This design was run with modified .lib files in place of the original ASAP7 PDK's. Gate delays, capacitances and power were changed (see the excerpt below), so these are not the results of the original ASAP7. The PDK's .lef, .gds and wire RC files are unchanged.

`config.mk`:
```
export PLATFORM = asap7
export DESIGN_NAME = m_trap_csr_unit
export DESIGN_NICKNAME = d
export VERILOG_FILES = /design/src/rtl/m_trap_csr_unit_pkg.sv /design/src/rtl/m_trap_csr_unit_irq_sync.sv /design/src/rtl/m_trap_csr_unit.sv
export SDC_FILE = /design/constraint.sdc
export NUM_CORES = 1
export LEC_CHECK = 0
export BUFFER_PORTS_ARGS = -buffer_cell BUFx2_ASAP7_75t_R
export CAP_MARGIN = 15
export CORE_MARGIN = 1.5
export CORE_UTILIZATION = 30
export CORNER = TC
export CTS_BUF_LIST = BUFx4_ASAP7_75t_R
export DETAILED_ROUTE_END_ITERATION = 10
export GPL_TIMING_DRIVEN = 0
export PLACE_DENSITY = 0.45
export SLEW_MARGIN = 25
export SYNTH_ARGS = -nofsm -noshare
export SYNTH_HDL_FRONTEND = slang
export SYNTH_HIERARCHICAL = 1
export SYNTH_MINIMUM_KEEP_SIZE = 0
export SYNTH_SLANG_ARGS = --single-unit
export TC_NLDM_LIB_FILES = /design/modified/asap7sc7p5t_AO_RVT_TT_nldm_211120.lib /design/modified/asap7sc7p5t_INVBUF_RVT_TT_nldm_220122.lib /design/modified/asap7sc7p5t_OA_RVT_TT_nldm_211120.lib /design/modified/asap7sc7p5t_SIMPLE_RVT_TT_nldm_211120.lib /design/modified/asap7sc7p5t_SEQ_RVT_TT_nldm_220123.lib
```
`constraint.sdc`:
```
# times in ps, capacitances in fF
create_clock -name clk -period 494 [get_ports clk]
set_input_delay 98.8 -clock clk [delete_from_list [all_inputs] [get_ports clk]]
set_output_delay 98.8 -clock clk [all_outputs]
set_load 2 [all_outputs]
```
`src/rtl/m_trap_csr_unit_pkg.sv`:
```
// Shared definitions for the machine-mode CSR file and trap controller:
// CSR addresses, cause codes, SYSTEM instruction kinds and mstatus bit positions.
package m_trap_csr_unit_pkg;

    localparam logic [11:0] CSR_MSTATUS  = 12'h300;
    localparam logic [11:0] CSR_MIE      = 12'h304;
    localparam logic [11:0] CSR_MTVEC    = 12'h305;
    localparam logic [11:0] CSR_MSCRATCH = 12'h340;
    localparam logic [11:0] CSR_MEPC     = 12'h341;
    localparam logic [11:0] CSR_MCAUSE   = 12'h342;
    localparam logic [11:0] CSR_MTVAL    = 12'h343;
    localparam logic [11:0] CSR_MIP      = 12'h344;
    localparam logic [11:0] CSR_MCYCLE   = 12'hB00;
    localparam logic [11:0] CSR_MCYCLEH  = 12'hB80;

    localparam logic [31:0] CAUSE_ECALL_M    = 32'd11;
    localparam logic [31:0] CAUSE_BREAKPOINT = 32'd3;
    localparam logic [31:0] CAUSE_IRQ_FLAG   = 32'h8000_0000;

    // External interrupt lines occupy mip/mie from this bit upwards
    localparam int unsigned IRQ_BIT_BASE     = 16;
    localparam int unsigned MSTATUS_MIE_BIT  = 3;
    localparam int unsigned MSTATUS_MPIE_BIT = 7;

    typedef enum logic [1:0] {
        SYS_ECALL  = 2'd0,
        SYS_EBREAK = 2'd1,
        SYS_MRET   = 2'd2
    } sys_kind_e;

    // Decoded CSR operation, immediate and register forms collapse together
    typedef enum logic [1:0] {
        CSR_NOP = 2'd0,
        CSR_RW  = 2'd1,
        CSR_RS  = 2'd2,
        CSR_RC  = 2'd3
    } csr_op_e;

    // New CSR value for a read-modify-write operation
    function automatic logic [31:0] csr_apply(csr_op_e op, logic [31:0] old_val,
                                              logic [31:0] src);
        logic [31:0] res;
        case (op)
            CSR_RW:  res = src;
            CSR_RS:  res = old_val | src;
            CSR_RC:  res = old_val & ~src;
            default: res = old_val;
        endcase
        return res;
    endfunction

endpackage

```
`src/rtl/m_trap_csr_unit_irq_sync.sv`:
```
// Multi-flop synchroniser for the asynchronous, level-sensitive interrupt lines.
module m_trap_csr_unit_irq_sync
    import m_trap_csr_unit_pkg::*;
#(
    parameter int unsigned NUM_IRQ     = 4,
    parameter int unsigned SYNC_STAGES = 2
) (
    input  logic               clk,
    input  logic               rst_n,
    input  logic [NUM_IRQ-1:0] i_irq,
    output logic [NUM_IRQ-1:0] o_irq_sync
);

    logic [NUM_IRQ-1:0] r_sync [SYNC_STAGES];

    // Shift each line through the flop chain
    always_ff @(posedge clk or negedge rst_n) begin
        if (!rst_n) begin
            for (int s = 0; s < SYNC_STAGES; s++) begin
                r_sync[s] <= '0;
            end
        end else begin
            r_sync[0] <= i_irq;
            for (int s = 1; s < SYNC_STAGES; s++) begin
                r_sync[s] <= r_sync[s-1];
            end
        end
    end

    assign o_irq_sync = r_sync[SYNC_STAGES-1];

endmodule

```
`src/rtl/m_trap_csr_unit.sv`:
```
// Machine-mode CSR file and trap controller. Resolves one event per cycle
// (exception > ECALL/EBREAK > MRET > interrupt > CSR write) and issues a
// single registered redirect to fetch.
module m_trap_csr_unit
    import m_trap_csr_unit_pkg::*;
#(
    parameter int unsigned    XLEN        = 32,
    parameter int unsigned    NUM_IRQ     = 4,
    parameter logic [31:0]    RESET_MTVEC = 32'h4,
    parameter int unsigned    SYNC_STAGES = 2
) (
    input  logic               clk,
    input  logic               rst_n,
    input  logic               i_csr_valid,
    input  logic [2:0]         i_csr_op,
    input  logic [11:0]        i_csr_addr,
    input  logic [XLEN-1:0]    i_csr_src,
    input  logic               i_csr_src_zero,
    input  logic               i_sys_valid,
    input  logic [1:0]         i_sys_kind,
    input  logic               i_exc_valid,
    input  logic [3:0]         i_exc_cause,
    input  logic [XLEN-1:0]    i_exc_tval,
    input  logic [XLEN-1:0]    i_pc_ex,
    input  logic [NUM_IRQ-1:0] i_irq,
    output logic               o_csr_rd_en,
    output logic [XLEN-1:0]    o_csr_rd_dat,
    output logic               o_csr_illegal,
    output logic               o_trap_take,
    output logic [XLEN-1:0]    o_trap_target,
    output logic               o_trap_is_mret
);

    if (XLEN != 32) begin : g_bad_xlen
        $error("m_trap_csr_unit supports XLEN == 32 only");
    end
    if (NUM_IRQ < 1 || NUM_IRQ > 16) begin : g_bad_num_irq
        $error("m_trap_csr_unit supports NUM_IRQ in 1..16");
    end
    if (SYNC_STAGES < 1) begin : g_bad_sync
        $error("m_trap_csr_unit needs SYNC_STAGES >= 1");
    end

    // Architectural state
    logic               r_mst_mie;
    logic               r_mst_mpie;
    logic [NUM_IRQ-1:0] r_mie_irq;
    logic [XLEN-1:0]    r_mtvec;
    logic [XLEN-1:0]    r_mscratch;
    logic [XLEN-1:0]    r_mepc;
    logic [XLEN-1:0]    r_mcause;
    logic [XLEN-1:0]    r_mtval;
    logic [63:0]        r_mcycle;

    // Output registers
    logic               r_csr_rd_en;
    logic [XLEN-1:0]    r_csr_rd_dat;
    logic               r_csr_illegal;
    logic               r_trap_take;
    logic [XLEN-1:0]    r_trap_target;
    logic               r_trap_is_mret;

    logic [NUM_IRQ-1:0] w_irq_sync;
    logic [XLEN-1:0]    w_mip;
    logic [XLEN-1:0]    w_mie;
    logic [XLEN-1:0]    w_mstatus;
    logic [XLEN-1:0]    w_rdata;
    logic [XLEN-1:0]    w_wdata;
    logic               w_legal;
    csr_op_e            w_op;
    logic               w_op_wr;
    logic               w_csr_we;
    logic [NUM_IRQ-1:0] w_pend;
    logic               w_irq_req;
    logic [3:0]         w_irq_idx;
    logic [4:0]         w_irq_num;
    logic               w_sys_trap;
    logic               w_mret;
    logic               w_irq_take;
    logic               w_trap;
    logic [XLEN-1:0]    w_cause;
    logic [XLEN-1:0]    w_tval;
    logic [XLEN-1:0]    w_base;
    logic [XLEN-1:0]    w_target;

    m_trap_csr_unit_irq_sync #(
        .NUM_IRQ     (NUM_IRQ),
        .SYNC_STAGES (SYNC_STAGES)
    ) u_irq_sync (
        .clk        (clk),
        .rst_n      (rst_n),
        .i_irq      (i_irq),
        .o_irq_sync (w_irq_sync)
    );

    // CSR read mux and operation decode
    always_comb begin
        w_mip = '0;
        w_mip[IRQ_BIT_BASE +: NUM_IRQ] = w_irq_sync;
        w_mie = '0;
        w_mie[IRQ_BIT_BASE +: NUM_IRQ] = r_mie_irq;
        w_mstatus = '0;
        w_mstatus[MSTATUS_MIE_BIT]  = r_mst_mie;
        w_mstatus[MSTATUS_MPIE_BIT] = r_mst_mpie;

        w_legal = 1'b1;
        case (i_csr_addr)
            CSR_MSTATUS:  w_rdata = w_mstatus;
            CSR_MIE:      w_rdata = w_mie;
            CSR_MTVEC:    w_rdata = r_mtvec;
            CSR_MSCRATCH: w_rdata = r_mscratch;
            CSR_MEPC:     w_rdata = r_mepc;
            CSR_MCAUSE:   w_rdata = r_mcause;
            CSR_MTVAL:    w_rdata = r_mtval;
            CSR_MIP:      w_rdata = w_mip;
            CSR_MCYCLE:   w_rdata = r_mcycle[31:0];
            CSR_MCYCLEH:  w_rdata = r_mcycle[63:32];
            default: begin
                w_rdata = '0;
                w_legal = 1'b0;
            end
        endcase

        case (i_csr_op)
            3'd1, 3'd5: w_op = CSR_RW;
            3'd2, 3'd6: w_op = CSR_RS;
            3'd3, 3'd7: w_op = CSR_RC;
            default:    w_op = CSR_NOP;
        endcase
        // Set/clear with a zero source index is a pure read
        w_op_wr = (w_op == CSR_RW) || ((w_op == CSR_RS || w_op == CSR_RC) && !i_csr_src_zero);
        w_wdata = csr_apply(w_op, w_rdata, i_csr_src);
    end

    // Interrupt selection (lowest index wins) and event prioritisation
    always_comb begin
        w_pend    = w_irq_sync & r_mie_irq;
        // No interrupt in the cycle right after a redirect
        w_irq_req = r_mst_mie & (|w_pend) & ~r_trap_take;
        w_irq_idx = '0;
        for (int i = NUM_IRQ - 1; i >= 0; i--) begin
            if (w_pend[i]) begin
                w_irq_idx = 4'(i);
            end
        end
        w_irq_num = 5'(IRQ_BIT_BASE) + {1'b0, w_irq_idx};

        w_sys_trap = i_sys_valid && (i_sys_kind == SYS_ECALL || i_sys_kind == SYS_EBREAK);
        w_mret     = i_sys_valid && (i_sys_kind == SYS_MRET) && !i_exc_valid;
        w_irq_take = w_irq_req && !i_exc_valid && !w_sys_trap && !w_mret;
        w_trap     = i_exc_valid || w_sys_trap || w_irq_take;
        w_csr_we   = i_csr_valid && w_legal && w_op_wr && !w_trap && !w_mret;

        if (i_exc_valid) begin
            w_cause = {{(XLEN-4){1'b0}}, i_exc_cause};
            w_tval  = i_exc_tval;
        end else if (w_sys_trap && i_sys_kind == SYS_ECALL) begin
            w_cause = CAUSE_ECALL_M;
            w_tval  = '0;
        end else if (w_sys_trap) begin
            w_cause = CAUSE_BREAKPOINT;
            w_tval  = i_pc_ex;
        end else begin
            w_cause = CAUSE_IRQ_FLAG | XLEN'(w_irq_num);
            w_tval  = '0;
        end

        w_base = {r_mtvec[XLEN-1:2], 2'b00};
        if (w_irq_take && r_mtvec[1:0] == 2'b01) begin
            w_target = w_base + {{(XLEN-7){1'b0}}, w_irq_num, 2'b00};
        end else begin
            w_target = w_base;
        end
    end

    // CSR state: trap entry and MRET take precedence over software writes
    always_ff @(posedge clk or negedge rst_n) begin
        if (!rst_n) begin
            r_mst_mie  <= 1'b0;
            r_mst_mpie <= 1'b0;
            r_mie_irq  <= '0;
            r_mtvec    <= RESET_MTVEC;
            r_mscratch <= '0;
            r_mepc     <= '0;
            r_mcause   <= '0;
            r_mtval    <= '0;
        end else if (w_trap) begin
            r_mepc     <= {i_pc_ex[XLEN-1:2], 2'b00};
            r_mcause   <= w_cause;
            r_mtval    <= w_tval;
            r_mst_mpie <= r_mst_mie;
            r_mst_mie  <= 1'b0;
        end else if (w_mret) begin
            r_mst_mie  <= r_mst_mpie;
            r_mst_mpie <= 1'b1;
        end else if (w_csr_we) begin
            case (i_csr_addr)
                CSR_MSTATUS: begin
                    r_mst_mie  <= w_wdata[MSTATUS_MIE_BIT];
                    r_mst_mpie <= w_wdata[MSTATUS_MPIE_BIT];
                end
                CSR_MIE:      r_mie_irq  <= w_wdata[IRQ_BIT_BASE +: NUM_IRQ];
                CSR_MTVEC:    r_mtvec    <= w_wdata;
                CSR_MSCRATCH: r_mscratch <= w_wdata;
                CSR_MEPC:     r_mepc     <= {w_wdata[XLEN-1:2], 2'b00};
                CSR_MCAUSE:   r_mcause   <= w_wdata;
                CSR_MTVAL:    r_mtval    <= w_wdata;
                default: ;
            endcase
        end
    end

    // Free-running cycle counter; a write to either half replaces the increment
    always_ff @(posedge clk or negedge rst_n) begin
        if (!rst_n) begin
            r_mcycle <= '0;
        end else if (w_csr_we && i_csr_addr == CSR_MCYCLE) begin
            r_mcycle[31:0] <= w_wdata;
        end else if (w_csr_we && i_csr_addr == CSR_MCYCLEH) begin
            r_mcycle[63:32] <= w_wdata;
        end else begin
            r_mcycle <= r_mcycle + 64'd1;
        end
    end

    // Registered read-back and redirect outputs
    always_ff @(posedge clk or negedge rst_n) begin
        if (!rst_n) begin
            r_csr_rd_en    <= 1'b0;
            r_csr_rd_dat   <= '0;
            r_csr_illegal  <= 1'b0;
            r_trap_take    <= 1'b0;
            r_trap_target  <= '0;
            r_trap_is_mret <= 1'b0;
        end else begin
            r_csr_rd_en    <= i_csr_valid;
            r_csr_rd_dat   <= i_csr_valid ? w_rdata : '0;
            r_csr_illegal  <= i_csr_valid && !w_legal;
            r_trap_take    <= w_trap || w_mret;
            r_trap_target  <= w_trap ? w_target : (w_mret ? r_mepc : '0);
            r_trap_is_mret <= w_mret;
        end
    end

    assign o_csr_rd_en    = r_csr_rd_en;
    assign o_csr_rd_dat   = r_csr_rd_dat;
    assign o_csr_illegal  = r_csr_illegal;
    assign o_trap_take    = r_trap_take;
    assign o_trap_target  = r_trap_target;
    assign o_trap_is_mret = r_trap_is_mret;

endmodule

```
`asap7_excerpts/config.mk`:
```
# From asap7/config.mk (excerpt)
# The design's config.mk overrides what is set with ?=.
export DONT_USE_CELLS          = *x1p*_ASAP7* *xp*_ASAP7*
export DONT_USE_CELLS          += SDF* ICG*
export IO_PLACER_H             ?= M4
export IO_PLACER_V             ?= M5
export MIN_ROUTING_LAYER       ?= M2
export MIN_CLK_ROUTING_LAYER   ?= M4
export MAX_ROUTING_LAYER       ?= M7
```
`asap7_excerpts/tech.lef`:
```
# From asap7/lef/asap7_tech_1x_201209.lef (excerpt)
LAYER M2
  TYPE ROUTING ;
  DIRECTION HORIZONTAL ;
  WIDTH 0.018 ;
  PITCH 0.045 0.036 ;
END M2
LAYER M3
  TYPE ROUTING ;
  DIRECTION VERTICAL ;
  PITCH 0.036 ;
  WIDTH 0.018 ;
END M3
LAYER M4
  TYPE ROUTING ;
  DIRECTION HORIZONTAL ;
  PITCH 0.048 ;
  WIDTH 0.024 ;
END M4
LAYER M5
  TYPE ROUTING ;
  DIRECTION VERTICAL ;
  PITCH 0.048 ;
  WIDTH 0.024 ;
END M5
LAYER M6
  TYPE ROUTING ;
  DIRECTION HORIZONTAL ;
  PITCH 0.064 ;
  WIDTH 0.032 ;
END M6
LAYER M7
  TYPE ROUTING ;
  DIRECTION VERTICAL ;
  PITCH 0.064 ;
  WIDTH 0.032 ;
  TYPE ROUTING ;
  DIRECTION VERTICAL ;
END M7
# From asap7/lef/asap7sc7p5t_28_R_1x_220121a.lef (excerpt)
SITE asap7sc7p5t
  CLASS CORE ;
  SIZE 0.054 BY 0.270 ;
END asap7sc7p5t
```
`asap7_excerpts/setRC.tcl`:
```
# From asap7/setRC.tcl (excerpt)
# Resistance in kohm and capacitance in fF, per um of wire. Final timing uses extracted values instead.
set_layer_rc -layer M2 -resistance 4.62311E-02 -capacitance 1.84542E-01
set_layer_rc -layer M3 -resistance 3.63251E-02 -capacitance 1.53955E-01
set_layer_rc -layer M4 -resistance 2.03083E-02 -capacitance 1.89434E-01
set_layer_rc -layer M5 -resistance 1.93005E-02 -capacitance 1.71593E-01
set_layer_rc -layer M6 -resistance 1.18619E-02 -capacitance 1.76146E-01
set_layer_rc -layer M7 -resistance 1.25311E-02 -capacitance 1.47030E-01
set_wire_rc -signal -resistance 3.23151E-02 -capacitance 1.73323E-01
set_wire_rc -clock -resistance 5.13971E-02 -capacitance 1.44549E-01
```
`asap7_excerpts/modified/cells.lib`:
```
/* modified .lib (not the original values) */
/* Excerpt of the modified library that the flow read. Cells: for some kinds of gate, the type with
   the most total area after synthesis. Some cells of the worst setup path after synthesis are
   included. Some of that path's arcs have their delay table, with only the index points near the
   path's slews and loads. Of an arc's conditions, only those that set its delay on the path are
   kept. Further tables are examples, with their first few index points only. All files have the
   units and conditions of the first. Everything else is left out. */
/* /design/modified/asap7sc7p5t_AO_RVT_TT_nldm_211120.lib (modified) */
library (asap7sc7p5t_AO_RVT_TT_nldm_211120) {
  delay_model : table_lookup;
  capacitive_load_unit (1,ff);
  leakage_power_unit : "1pW";
  time_unit : "1ps";
  voltage_unit : "1V";
  input_threshold_pct_fall : 50;
  input_threshold_pct_rise : 50;
  nom_voltage : 0.7;
  output_threshold_pct_fall : 50;
  output_threshold_pct_rise : 50;
  slew_lower_threshold_pct_fall : 10;
  slew_lower_threshold_pct_rise : 10;
  slew_upper_threshold_pct_fall : 90;
  slew_upper_threshold_pct_rise : 90;
  lu_table_template (delay_template_7x7_x1) {
    variable_1 : input_net_transition;
    variable_2 : total_output_net_capacitance;
  }
  cell (AO21x1_ASAP7_75t_R) {
    area : 0.08748;
    leakage_power () {
      value : 103.133;
    }
    pin (Y) {
      direction : output;
      function : "(A1 * A2) + (B)";
      max_capacitance : 46.08;
    }
    pin (A1) {
      direction : input;
      capacitance : 0.467061;
      rise_capacitance : 0.467061;
      fall_capacitance : 0.459882;
    }
    pin (A2) {
      direction : input;
      capacitance : 0.478817;
      rise_capacitance : 0.478817;
      fall_capacitance : 0.478472;
    }
    pin (B) {
      direction : input;
      capacitance : 0.479419;
      rise_capacitance : 0.474188;
      fall_capacitance : 0.479419;
    }
  }
  cell (AO221x1_ASAP7_75t_R) {
    area : 0.1458;
    pin (Y) {
      direction : output;
      function : "(A1 * A2) + (B1 * B2) + (C)";
      max_capacitance : 46.08;
      timing () {
        related_pin : "B1";
        timing_sense : positive_unate;
        timing_type : combinational;
        when : "(A1 * !A2 * B2 * !C)";
        cell_fall (delay_template_7x7_x1) {
          index_1 ("5, 10, 20");
          index_2 ("1.44, 2.88, 5.76");
          values ( \
            "25.9067, 30.939, 39.6829", \
            "26.9623, 32.0016, 40.7211", \
            "29.2238, 34.2626, 43.0154" \
          );
        }
      }
    }
    pin (A1) {
      direction : input;
      capacitance : 0.396404;
      rise_capacitance : 0.390534;
      fall_capacitance : 0.396404;
    }
    pin (A2) {
      direction : input;
      capacitance : 0.367589;
      rise_capacitance : 0.365729;
      fall_capacitance : 0.367589;
    }
    pin (B1) {
      direction : input;
      capacitance : 0.434982;
      rise_capacitance : 0.434822;
      fall_capacitance : 0.434982;
    }
    pin (B2) {
      direction : input;
      capacitance : 0.407361;
      rise_capacitance : 0.407361;
      fall_capacitance : 0.4027;
    }
    pin (C) {
      direction : input;
      capacitance : 0.404593;
      rise_capacitance : 0.399212;
      fall_capacitance : 0.404593;
    }
  }
}
/* /design/modified/asap7sc7p5t_INVBUF_RVT_TT_nldm_220122.lib (modified) */
library (asap7sc7p5t_INVBUF_RVT_TT_nldm_211120) {
  lu_table_template (delay_template_7x7_x1) {
    variable_1 : input_net_transition;
    variable_2 : total_output_net_capacitance;
  }
  power_lut_template (power_template_7x7_x1) {
    variable_1 : input_transition_time;
    variable_2 : total_output_net_capacitance;
  }
  cell (BUFx2_ASAP7_75t_R) {
    area : 0.0729;
    leakage_power () {
      value : 100.955;
    }
    pin (Y) {
      direction : output;
      function : "A";
      max_capacitance : 92.16;
      internal_power () {
        related_pin : "A";
        rise_power (power_template_7x7_x1) {
          index_1 ("5, 10");
          index_2 ("1.44, 2.88");
          values ( \
            "0.19291, 0.202135", \
            "0.188864, 0.197324" \
          );
        }
      }
    }
    pin (A) {
      direction : input;
      capacitance : 0.614421;
      rise_capacitance : 0.614421;
      fall_capacitance : 0.614364;
    }
  }
  cell (BUFx3_ASAP7_75t_R) {
    area : 0.08748;
    pin (Y) {
      direction : output;
      function : "A";
      max_capacitance : 92.16;
      timing () {
        related_pin : "A";
        timing_sense : positive_unate;
        timing_type : combinational;
        cell_rise (delay_template_7x7_x1) {
          index_1 ("5, 10");
          index_2 ("1.44, 2.88");
          values ( \
            "16.1027, 18.6302", \
            "17.9634, 20.4783" \
          );
        }
      }
    }
    pin (A) {
      direction : input;
      capacitance : 0.724028;
      rise_capacitance : 0.724028;
      fall_capacitance : 0.724001;
    }
  }
  cell (INVx1_ASAP7_75t_R) {
    area : 0.04374;
    leakage_power () {
      value : 21.9983;
    }
    pin (Y) {
      direction : output;
      function : "!A";
      max_capacitance : 46.08;
      timing () {
        related_pin : "A";
        timing_sense : negative_unate;
        timing_type : combinational;
        cell_rise (delay_template_7x7_x1) {
          index_1 ("5, 10");
          index_2 ("0.72, 1.44");
          values ( \
            "7.04529, 10.0381", \
            "8.87335, 11.8482" \
          );
        }
      }
    }
    pin (A) {
      direction : input;
      capacitance : 0.551736;
      rise_capacitance : 0.551736;
      fall_capacitance : 0.551486;
    }
  }
}
/* /design/modified/asap7sc7p5t_OA_RVT_TT_nldm_211120.lib (modified) */
library (asap7sc7p5t_OA_RVT_TT_nldm_211120) {
  lu_table_template (delay_template_7x7_x1) {
    variable_1 : input_net_transition;
    variable_2 : total_output_net_capacitance;
  }
  cell (OA211x2_ASAP7_75t_R) {
    area : 0.11664;
    pin (Y) {
      direction : output;
      function : "(A1 * B * C) + (A2 * B * C)";
      max_capacitance : 92.16;
      timing () {
        related_pin : "A2";
        timing_sense : positive_unate;
        timing_type : combinational;
        cell_rise (delay_template_7x7_x1) {
          index_1 ("10, 20, 40");
          index_2 ("1.44, 2.88");
          values ( \
            "23.1715, 26.73", \
            "25.7919, 29.3772", \
            "30.6231, 34.1602" \
          );
        }
      }
    }
    pin (A1) {
      direction : input;
      capacitance : 0.400235;
      rise_capacitance : 0.396161;
      fall_capacitance : 0.400235;
    }
    pin (A2) {
      direction : input;
      capacitance : 0.423865;
      rise_capacitance : 0.423654;
      fall_capacitance : 0.423865;
    }
    pin (B) {
      direction : input;
      capacitance : 0.322926;
      rise_capacitance : 0.322926;
      fall_capacitance : 0.31779;
    }
    pin (C) {
      direction : input;
      capacitance : 0.331652;
      rise_capacitance : 0.331652;
      fall_capacitance : 0.324602;
    }
  }
  cell (OA21x2_ASAP7_75t_R) {
    area : 0.10206;
    leakage_power () {
      value : 160.04;
    }
    pin (Y) {
      direction : output;
      function : "(A1 * B) + (A2 * B)";
      max_capacitance : 92.16;
    }
    pin (A1) {
      direction : input;
      capacitance : 0.454841;
      rise_capacitance : 0.448659;
      fall_capacitance : 0.454841;
    }
    pin (A2) {
      direction : input;
      capacitance : 0.479611;
      rise_capacitance : 0.478818;
      fall_capacitance : 0.479611;
    }
    pin (B) {
      direction : input;
      capacitance : 0.469576;
      rise_capacitance : 0.469576;
      fall_capacitance : 0.463391;
    }
  }
}
/* /design/modified/asap7sc7p5t_SIMPLE_RVT_TT_nldm_211120.lib (modified) */
library (asap7sc7p5t_SIMPLE_RVT_TT_nldm_211120) {
  lu_table_template (delay_template_7x7_x1) {
    variable_1 : input_net_transition;
    variable_2 : total_output_net_capacitance;
  }
  power_lut_template (power_template_7x7_x1) {
    variable_1 : input_transition_time;
    variable_2 : total_output_net_capacitance;
  }
  cell (AND2x2_ASAP7_75t_R) {
    area : 0.08748;
    pin (Y) {
      direction : output;
      function : "(A * B)";
      max_capacitance : 92.16;
      timing () {
        related_pin : "B";
        timing_sense : positive_unate;
        timing_type : combinational;
        cell_fall (delay_template_7x7_x1) {
          index_1 ("5, 10, 20");
          index_2 ("1.44, 2.88");
          values ( \
            "16.3465, 19.0078", \
            "17.8002, 20.4762", \
            "20.9603, 23.619" \
          );
        }
      }
    }
    pin (A) {
      direction : input;
      capacitance : 0.44466;
      rise_capacitance : 0.44466;
      fall_capacitance : 0.432495;
    }
    pin (B) {
      direction : input;
      capacitance : 0.484216;
      rise_capacitance : 0.483943;
      fall_capacitance : 0.484216;
    }
  }
  cell (AND3x1_ASAP7_75t_R) {
    area : 0.08748;
    leakage_power () {
      value : 55.418;
    }
    pin (Y) {
      direction : output;
      function : "(A * B * C)";
      max_capacitance : 46.08;
    }
    pin (A) {
      direction : input;
      capacitance : 0.542575;
      rise_capacitance : 0.541974;
      fall_capacitance : 0.542575;
    }
    pin (B) {
      direction : input;
      capacitance : 0.508774;
      rise_capacitance : 0.508774;
      fall_capacitance : 0.497813;
    }
    pin (C) {
      direction : input;
      capacitance : 0.508107;
      rise_capacitance : 0.508107;
      fall_capacitance : 0.496135;
    }
  }
  cell (FAx1_ASAP7_75t_R) {
    area : 0.20412;
    leakage_power () {
      value : 157.02;
    }
    pin (CON) {
      direction : output;
      function : "(!A * !B) + (!A * !CI) + (!B * !CI)";
      max_capacitance : 46.08;
      timing () {
        related_pin : "A";
        timing_sense : negative_unate;
        timing_type : combinational;
        cell_rise (delay_template_7x7_x1) {
          index_1 ("5, 10");
          index_2 ("0.72, 1.44");
          values ( \
            "17.875, 23.1185", \
            "19.3639, 24.6575" \
          );
        }
      }
    }
    pin (SN) {
      direction : output;
      function : "(A * B * !CI) + (A * !B * CI) + (!A * B * CI) + (!A * !B * !CI)";
      max_capacitance : 46.08;
    }
    pin (A) {
      direction : input;
      capacitance : 2.17408;
      rise_capacitance : 2.16972;
      fall_capacitance : 2.17408;
    }
    pin (B) {
      direction : input;
      capacitance : 2.37608;
      rise_capacitance : 2.37507;
      fall_capacitance : 2.37608;
    }
    pin (CI) {
      direction : input;
      capacitance : 1.77841;
      rise_capacitance : 1.77584;
      fall_capacitance : 1.77841;
    }
  }
  cell (NAND2x1_ASAP7_75t_R) {
    area : 0.08748;
    leakage_power () {
      value : 75.7255;
    }
    pin (Y) {
      direction : output;
      function : "(!A) + (!B)";
      max_capacitance : 46.08;
      timing () {
        related_pin : "B";
        timing_sense : negative_unate;
        timing_type : combinational;
        cell_rise (delay_template_7x7_x1) {
          index_1 ("10, 20");
          index_2 ("1.44, 2.88, 5.76, 11.52");
          values ( \
            "11.4567, 16.5668, 26.6152, 46.4508", \
            "14.5985, 19.7068, 29.7108, 49.6655" \
          );
        }
      }
    }
    pin (A) {
      direction : input;
      capacitance : 1.20802;
      rise_capacitance : 1.20802;
      fall_capacitance : 1.16384;
    }
    pin (B) {
      direction : input;
      capacitance : 1.2082;
      rise_capacitance : 1.20639;
      fall_capacitance : 1.2082;
    }
  }
  cell (NOR2x1_ASAP7_75t_R) {
    area : 0.08748;
    leakage_power () {
      value : 48.4171;
    }
    pin (Y) {
      direction : output;
      function : "(!A * !B)";
      max_capacitance : 46.08;
      timing () {
        related_pin : "A";
        timing_sense : negative_unate;
        timing_type : combinational;
        cell_rise (delay_template_7x7_x1) {
          index_1 ("5, 10");
          index_2 ("0.72, 1.44, 2.88");
          values ( \
            "8.07165, 10.5117, 15.3186", \
            "9.37932, 11.8386, 16.6705" \
          );
        }
      }
    }
    pin (A) {
      direction : input;
      capacitance : 0.981333;
      rise_capacitance : 0.944468;
      fall_capacitance : 0.981333;
    }
    pin (B) {
      direction : input;
      capacitance : 0.996836;
      rise_capacitance : 0.996836;
      fall_capacitance : 0.994416;
    }
  }
  cell (OR2x2_ASAP7_75t_R) {
    area : 0.08748;
    pin (Y) {
      direction : output;
      function : "(A) + (B)";
      max_capacitance : 92.16;
      timing () {
        related_pin : "A";
        timing_sense : positive_unate;
        timing_type : combinational;
        cell_fall (delay_template_7x7_x1) {
          index_1 ("10, 20");
          index_2 ("1.44, 2.88");
          values ( \
            "24.4198, 27.8091", \
            "26.9967, 30.388" \
          );
        }
      }
    }
    pin (A) {
      direction : input;
      capacitance : 0.476314;
      rise_capacitance : 0.465731;
      fall_capacitance : 0.476314;
    }
    pin (B) {
      direction : input;
      capacitance : 0.489518;
      rise_capacitance : 0.489518;
      fall_capacitance : 0.488385;
    }
  }
  cell (OR3x1_ASAP7_75t_R) {
    area : 0.08748;
    leakage_power () {
      value : 81.0049;
    }
    pin (Y) {
      direction : output;
      function : "(A) + (B) + (C)";
      max_capacitance : 46.08;
      internal_power () {
        related_pin : "C";
        rise_power (power_template_7x7_x1) {
          index_1 ("5, 10, 20");
          index_2 ("0.72, 1.44");
          values ( \
            "0.148762, 0.154986", \
            "0.143277, 0.149385", \
            "0.137568, 0.142344" \
          );
        }
      }
    }
    pin (A) {
      direction : input;
      capacitance : 0.556018;
      rise_capacitance : 0.556018;
      fall_capacitance : 0.554047;
    }
    pin (B) {
      direction : input;
      capacitance : 0.519878;
      rise_capacitance : 0.509238;
      fall_capacitance : 0.519878;
    }
    pin (C) {
      direction : input;
      capacitance : 0.520147;
      rise_capacitance : 0.508515;
      fall_capacitance : 0.520147;
    }
  }
  cell (TIEHIx1_ASAP7_75t_R) {
    area : 0.04374;
    leakage_power () {
      value : 0.447185;
    }
    pin (H) {
      direction : output;
      function : "1";
    }
  }
  cell (XNOR2x2_ASAP7_75t_R) {
    area : 0.16038;
    leakage_power () {
      value : 149.018;
    }
    pin (Y) {
      direction : output;
      function : "(A * B) + (!A * !B)";
      max_capacitance : 92.16;
      timing () {
        related_pin : "A";
        timing_sense : positive_unate;
        timing_type : combinational;
        when : "B";
        cell_rise (delay_template_7x7_x1) {
          index_1 ("5, 10, 20");
          index_2 ("1.44, 2.88");
          values ( \
            "16.0878, 18.8028", \
            "16.936, 19.6507", \
            "18.5876, 21.2933" \
          );
        }
      }
    }
    pin (A) {
      direction : input;
      capacitance : 0.787851;
      rise_capacitance : 0.784398;
      fall_capacitance : 0.787851;
    }
    pin (B) {
      direction : input;
      capacitance : 0.761682;
      rise_capacitance : 0.761682;
      fall_capacitance : 0.676974;
    }
  }
}
/* /design/modified/asap7sc7p5t_SEQ_RVT_TT_nldm_220123.lib (modified) */
library (asap7sc7p5t_SEQ_RVT_TT_nldm_220123) {
  lu_table_template (delay_template_7x7) {
    variable_1 : input_net_transition;
    variable_2 : total_output_net_capacitance;
  }
  power_lut_template (passive_power_template_7x1) {
    variable_1 : input_transition_time;
  }
  cell (DFFASRHQNx1_ASAP7_75t_R) {
    area : 0.37908;
    leakage_power () {
      value : 124.079;
    }
    pin (QN) {
      direction : output;
      function : "IQN";
      max_capacitance : 46.08;
      timing () {
        related_pin : "CLK";
        timing_sense : non_unate;
        timing_type : rising_edge;
        cell_rise (delay_template_7x7) {
          index_1 ("5, 10, 20");
          index_2 ("0.72, 1.44, 2.88");
          values ( \
            "42.5674, 46.8723, 53.9513", \
            "43.9989, 48.3023, 55.3862", \
            "46.7839, 51.1017, 58.1779" \
          );
        }
      }
    }
    pin (CLK) {
      direction : input;
      capacitance : 0.398093;
      rise_capacitance : 0.398093;
      fall_capacitance : 0.396543;
      internal_power () {
        when : "(!D * !RESETN * !SETN * !QN)";
        rise_power (passive_power_template_7x1) {
          index_1 ("5, 10");
          values ( \
            "0.304396, 0.301083" \
          );
        }
      }
    }
    pin (D) {
      direction : input;
      capacitance : 0.483044;
      rise_capacitance : 0.483044;
      fall_capacitance : 0.480529;
    }
    pin (RESETN) {
      direction : input;
      capacitance : 0.636219;
      rise_capacitance : 0.636219;
      fall_capacitance : 0.634099;
    }
    pin (SETN) {
      direction : input;
      capacitance : 0.928327;
      rise_capacitance : 0.926426;
      fall_capacitance : 0.928327;
    }
    ff (IQN,IQNN) {
      clear : "!SETN";
      clocked_on : "CLK";
      next_state : "!D";
      preset : "!RESETN";
    }
  }
}
```
# results with the modified .lib
* After elaboration in Yosys (flattened, before gate mapping)
Cells that the tools add are included.
** Cells by class
- Add/sub/neg operators :: 3
- Equal/unequal tests :: 24
- Muxes and demuxes :: 41
- Bitwise gates (word level) :: 9
- Reductions and logical operators :: 47
** Operators with widths (number)
- two-way mux 32 bit :: 25
- one-hot mux 32 bit (10 select lines) :: 1
- == test 12 x 10 -> 1 bit (second input constant) :: 8
- one-hot mux 32 bit (3 select lines) :: 1
- adder 64 x 1 -> 64 bit (second input constant) :: 1
- adder 32 x 7 -> 32 bit :: 1
- bitwise AND 32 bit :: 1
- inverter 32 bit :: 1
- bitwise OR 32 bit :: 1
- == test 12 bit (second input constant) :: 2
- logical AND 1 bit :: 16
- two-way mux 4 bit :: 3
- AND reduction 4 bit :: 3
- OR reduction 10 bit :: 1
- == test 3 bit (second input constant) :: 3
- two-way mux 1 bit :: 9
- AND reduction 3 bit :: 3
- nonzero test 2 bit :: 4
- == test 2 x 1 -> 1 bit (second input constant) :: 3
- == test 2 bit (second input constant) :: 3
- == test 3 x 2 -> 1 bit (second input constant) :: 2
- logical NOT 1 bit :: 6
- logical OR 1 bit :: 6
- one-hot mux 2 bit (3 select lines) :: 1
- 13 further kinds :: 19
** Word-level totals
- Flip-flop bits (word level) :: 306
- Word-level logic and storage cells :: 142

* Longest topological paths before layout
- Word-level depth :: 14
- Gate-level depth with buffers :: 14

* Cells and area by module
The synthesis kept the hierarchy.
** Modules (own cells, without submodules)
- m_trap_csr_unit :: times used 1, cells an instance 2274, area each 299.619 um^2, sequential area each 111.450 um^2
- m_trap_csr_unit_irq_sync :: times used 1, cells an instance 21, area each 3.951 um^2, sequential area each 3.033 um^2

* Worst setup path after synthesis
No wires, ideal clock.
- Path type :: input port to flip-flop
- Start point :: in i_csr_addr[7]
- End point :: reg r_mcause[8]
- Setup time :: 15.3 ps
- Arrival :: 436.9 ps
- Required time :: 478.7 ps
- Setup slack :: 41.8 ps
- Stages on the path :: 13
- Buffers on the path :: 6
- Path through :: BUFx3 OR2x2 BUFx3 OR5x1 BUFx3 BUFx4f BUFx2 OA33x2 AND2x2 AO221x1 NAND2x1 OA211x2 BUFx3
** Between the ends
- Cells in the longest elaborated chain, start to end :: 9
** Ends and longest elaborated chain
- from (decl) :: RTL line m_trap_csr_unit.sv:16 : input logic [11:0] i_csr_addr,
- parallel branches: the longest is 9 deep, another holds one-hot mux 32 bit (10 select lines)
- to (signal assigned) :: RTL line m_trap_csr_unit.sv:189 : r_mcause <= w_cause;
- to (signal assigned) :: RTL line m_trap_csr_unit.sv:206 : CSR_MCAUSE: r_mcause <= w_wdata;
- to (decl) :: RTL line m_trap_csr_unit.sv:51 : logic [XLEN-1:0] r_mcause;
Several ways; the timed one is not identified. The select of a mux whose other input is x is not followed.
A chain may end at the register's enable or synchronous reset.

* Final worst setup path
- Start point :: reg r_mst_mie
- End point :: reg r_mcycle[35]
** Between the ends
- Cells in the longest elaborated chain, start to end :: 11
** Ends and longest elaborated chain
- from (decl) :: RTL line m_trap_csr_unit.sv:45 : logic r_mst_mie;
- from (signal assigned) :: RTL line m_trap_csr_unit.sv:194 : r_mst_mie <= r_mst_mpie;
- from (signal assigned) :: RTL line m_trap_csr_unit.sv:199 : r_mst_mie <= w_wdata[MSTATUS_MIE_BIT];
- bitwise AND 1 bit (2 in a row) :: RTL line m_trap_csr_unit.sv:139 : w_irq_req = r_mst_mie & (|w_pend) & ~r_trap_take;
- logical AND 1 bit (3 in a row) :: RTL line m_trap_csr_unit.sv:150 : w_irq_take = w_irq_req && !i_exc_valid && !w_sys_trap && !w_mret;
- logical OR 1 bit :: RTL line m_trap_csr_unit.sv:151 : w_trap = i_exc_valid || w_sys_trap || w_irq_take;
- logical NOT 1 bit :: RTL line m_trap_csr_unit.sv:152 : w_csr_we = i_csr_valid && w_legal && w_op_wr && !w_trap && !w_mret;
- logical AND 1 bit (2 in a row) :: RTL line m_trap_csr_unit.sv:152
- logical AND 1 bit :: RTL line m_trap_csr_unit.sv:219 : end else if (w_csr_we && i_csr_addr == CSR_MCYCLEH) begin
- two-way mux 32 bit :: RTL line m_trap_csr_unit.sv:219
- to (signal assigned) :: RTL line m_trap_csr_unit.sv:220 : r_mcycle[63:32] <= w_wdata;
- to (signal assigned) :: RTL line m_trap_csr_unit.sv:222 : r_mcycle <= r_mcycle + 64'd1;
- to (decl) :: RTL line m_trap_csr_unit.sv:53 : logic [63:0] r_mcycle;
Parallel ways exist; a longest one is shown, timed or not.

* Cells and area after synthesis, for the excerpt's cell types
** Instances and area
- DFFASRHQNx1 :: number 302, area 114.482 um^2
- BUFx2 :: number 279, area 20.339 um^2
- OR3x1 :: number 210, area 18.371 um^2
- OA21x2 :: number 163, area 16.636 um^2
- NAND2x1 :: number 175, area 15.309 um^2
- OA211x2 :: number 121, area 14.113 um^2
- INVx1 :: number 184, area 8.048 um^2
- OR2x2 :: number 89, area 7.786 um^2
- NOR2x1 :: number 86, area 7.523 um^2
- AO21x1 :: number 80, area 6.998 um^2
- AO221x1 :: number 48, area 6.998 um^2
- AND3x1 :: number 71, area 6.211 um^2
- AND2x2 :: number 44, area 3.849 um^2
- XNOR2x2 :: number 14, area 2.245 um^2
- BUFx3 :: number 12, area 1.050 um^2
- FAx1 :: number 1, area 0.204 um^2
- TIEHIx1 :: number 2, area 0.087 um^2
- types not in the excerpt (28) :: number 414, area 53.319 um^2
- all cells :: number 2295, area 303.570 um^2

* Cell delays on the worst setup path before layout
No wires, ideal clock.
** Launch
- Path type :: input port to flip-flop
- Arrival at the input port :: 98.8 ps
** Arc by arc
- BUFx3 :: pins A to Y, edge in and out fall to fall, input transition 0.0 ps, output load 5.02 fF, arc delay 21.0 ps
- OR2x2 :: pins A to Y, edge in and out fall to fall, input transition 16.7 ps, output load 0.72 fF, arc delay 24.5 ps
- BUFx3 :: pins A to Y, edge in and out fall to fall, input transition 8.7 ps, output load 4.41 fF, arc delay 23.2 ps
- OR5x1 :: pins E to Y, edge in and out fall to fall, input transition 15.3 ps, output load 0.72 fF, arc delay 47.1 ps
- BUFx3 :: pins A to Y, edge in and out fall to fall, input transition 16.0 ps, output load 4.70 fF, arc delay 26.4 ps
- BUFx4f :: pins A to Y, edge in and out fall to fall, input transition 16.0 ps, output load 5.18 fF, arc delay 25.1 ps
- BUFx2 :: pins A to Y, edge in and out fall to fall, input transition 14.1 ps, output load 4.87 fF, arc delay 29.7 ps
- OA33x2 :: pins A3 to Y, edge in and out fall to fall, input transition 21.9 ps, output load 0.98 fF, arc delay 36.5 ps
- AND2x2 :: pins B to Y, edge in and out fall to fall, input transition 13.2 ps, output load 0.43 fF, arc delay 16.9 ps
- AO221x1 :: pins B1 to Y, edge in and out fall to fall, input transition 5.9 ps, output load 1.69 fF, arc delay 26.9 ps
- NAND2x1 :: pins B to Y, edge in and out fall to rise, input transition 15.9 ps, output load 2.90 fF, arc delay 18.5 ps
- OA211x2 :: pins A2 to Y, edge in and out rise to rise, input transition 28.0 ps, output load 0.72 fF, arc delay 26.0 ps
- BUFx3 :: pins A to Y, edge in and out rise to rise, input transition 9.9 ps, output load 0.48 fF, arc delay 16.3 ps
** At the end point
- Arrival :: 436.9 ps
- Required time :: 478.7 ps
- Setup slack :: 41.8 ps

# results with the modified .lib
==> flow_summary.ini <==
[setup_path]
cp.required_ps = 594
crit_path_start_kind = register
rrSetupSlack_ps = 30
cp-end-kind = register
slowest_delay_ps = 71
rr_worst_depth = 10
critPathSlowestCell = DFFASRHQNx1
regToRegEndpoint = r_mcycle[35]
crit_arrival_ps = 564
cp_common_cell = BUFx2
cp_max_fo = 10
path_cells = NOR2x1 > OA211x2 > OA21x2 > BUFx2 > OR5x1 > BUFx2 > BUFx2 > BUFx2 > AO32x1 > AOI21x1
crit_type = reg -> reg
reg2reg_from = r_mst_mie

[die]
io_pins = 195
die_y_um = 34.8
start_util_pct = 30.3
die_x_um = 34.8
dieArea_um2 = 1210
num_rows = 117
core_um2 = 1000

[status]
run_status = finished clean

[run]
maxCapViolCount = 0

[final_layout]
fin_area_um2 = 350
area_growth_pct = 15.5
drive_above_1_share_pct = 38.6
final_util_pct = 34.9
finalNonFillerCells = 3191
n_antenna_cell = 0
fin_nets = 2990

[timing]
maxSlewHeadroom_pct = 29.4
hold_ws_ps = 15.3
final.setup.tns_ps = 0
post-route-min-period_ps = 464
finalClockSkew_ps = 11.4
fmax_mhz = 2150
rsz0062_at_grt = no
worstMarginPinSlew_ps = 226
hold_viol_final = 0
slew_viol_final = 0
finalSetupViolations = 0
fin_crit_sh_pct = 94.0

[placed_design]
io_buffers = 187
dp_cells = 3080
dp_hpwl_mm = 11.1
place_congestion = 0.692
placed_cell_area_um2 = 341

[yosys]
synth_top_cell_area_share_pct = 37.7
synth_cell_types = 45
yosysMostFrequentCell = DFFASRHQNx1
syn_area_per_cell_um2 = 0.132
yosys_warnings = 33
ys_seq_area_share_pct = 37.7
ys_ff_latch = 302
synth_top_cell_by_area = DFFASRHQNx1
syn_area_um2 = 304
synth-main-ff-cell = DFFASRHQNx1
synth_commonest_cells = 302 x DFFASRHQNx1, 279 x BUFx2, 210 x OR3x1, 184 x INVx1, 175 x NAND2x1
synth_area_leaders = DFFASRHQNx1 38%, BUFx2 6.7%, OR3x1 6.1%
synthCells = 2295
async_flop_share_pct = 100

[detailed_routing]
vias = 29100
post_drt_wl_per_cell_um = 4.43
wl_m2_mm = 4.93
dr.pass1.iters = 4
routed_via_density = 9.11
drt-initial-drc-count = 951
drc = 0
ant_nets = 0
route.m3.wl_mm = 6.68
routed-wl-m4_mm = 1.96
wl_mm = 14.1

[clock_tree]
htreeDepth = 2
cts_tree = done
clk_path_buf_depth = 3
postCtsSetupBuffers = 0
clk_latency_ps = 122
clk_pin_slew_ps = 21
cts_root_buf = BUFx4
cts_buffers = 50
cts.sinks = 302

[global_routing]
grt_max_degree = 81
grt_pass1_wl_mm = 18.6
grt-ovfl-total = 0
grtUsageTotal_pct = 13.3
first_global_vias = 23600

[pwr]
peakVddDrop_uv = 1720
power_leakage_nw = 206
powerDensity_nw_per_um2 = 4530

[min_path]
min-delay-start = i_csr_valid
holdPathEnd = o_csr_rd_en
hold_class = in -> reg
hold_path_depth = 2
[worst max path at each step]
| stage | from | endpoint | cells past startpoint |
|---|---|---|---|
| floorplan | i_csr_addr[7] | r_mcause[8] | 13 |
| global placement | rst_n | r_mtvec[2] | 1 |
| detailed placement | i_csr_addr[0] | r_mcycle[48] | 11 |
| CTS | r_mst_mie | r_mcycle[35] | 10 |
| global route | r_mst_mie | r_mcycle[35] | 10 |
| finish | r_mst_mie | r_mcycle[35] | 10 |
[flip-flops by register name, summed over array words and instances (netlist names), 4 cells and up]
name / flops
r_mcycle: 64
r_mcause: 32
r_mie_irq: 4
o_trap_target: 30
r_mtval: 32
r_mepc: 30
r_mscratch: 32
u_irq_sync/r_sync: 4
o_csr_rd_dat: 32
r_mtvec: 32
u_irq_sync/o_irq_sync: 4
[cell usage in the layout (no fill, tap or decap), drive strengths merged, types with 25 or more instances in the layout]
master | netlist | final
AND3 | 71 | 71
AND5 | 28 | 28
AO221 | 48 | 48
OA21 | 163 | 163
AOI21 | 36 | 36
TIEHI | 2 | 302
OR4 | 70 | 70
OR3 | 211 | 211
OR2 | 89 | 89
AND2 | 44 | 44
OA33 | 71 | 71
NAND2 | 175 | 175
NOR2 | 86 | 86
INV | 192 | 214
AO21 | 80 | 80
OAI21 | 33 | 33
DFFASRHQN | 302 | 302
BUF | 292 | 572
OA211 | 121 | 121
OR5 | 25 | 25
[logic make-up (layout without fill, tap and decap cells)]
logic type	after synthesis	in the layout	synth area share [%]
other	3	304	0.0432
AOI/OAI and AO/OA	654	654	26.1
adders and majority gates	2	2	0.110
DFF	302	302	37.7
and+or+nand+nor	833	833	25.2
xor gates and xnor gates	17	17	0.898
buffers and inverters	484	786	9.93
[metal layers]
| layer | GRT usage, % | part of all wire, % | vias up |
|---|---|---|---|
| M1 | - | - | 9130 |
| M2 | 29.2 | 35 | 16500 |
| M3 | 26.6 | 47 | 2900 |
| M4 | 5.81 | 14 | 472 |
| M5 | 3.22 | 3.8 | 20 |
| M6 | 0.0802 | 0.12 | 4 |
| M7 | 0.0956 | 0.071 | - |
[report_power, final]
part           leakage, nW  internal [mW]  switching [mW]
Combinational          177          0.158           0.179
Clock                 6.34          0.275           0.278
Sequential            22.6          0.655          0.0429
Total                  206           1.09           0.500
[critical path: cells and delay by family (launching register included)]
family	cells	cell delay, ps
flip-flops	1	71
AND/OR/NAND/NOR	2	71
buffers and inverters	4	188
AO/OA/AOI/OAI	4	98
[stage by stage]
step | setup slack [ps] | total power, mW
detailed placement | -58.6 | 1.04
finish | 29.8 | 1.59
CTS | 37.6 | 1.58
global placement | -303 | 1.04
global route | 27.1 | 1.63
floorplan | 41.8 | 0.917
[timing repair]
action                                 4_1_cts  5_1_grt
hold buffers                                22        1
endpoints found under the hold margin       21        1
resized for setup                            0        0
[layout make-up]
type                       count  area [um^2]
sequential                   302          114
timing repair buffer         214         17.2
tap                          293         8.54
fill                        5074          653
tie                          304         13.3
buffer                       292         21.5
clock buffer                  66         6.74
inverter                     192         8.63
multi-input combinational   1506          159
clock inverter                22         1.31
Note: power is estimated with default switching activity, not from simulation.
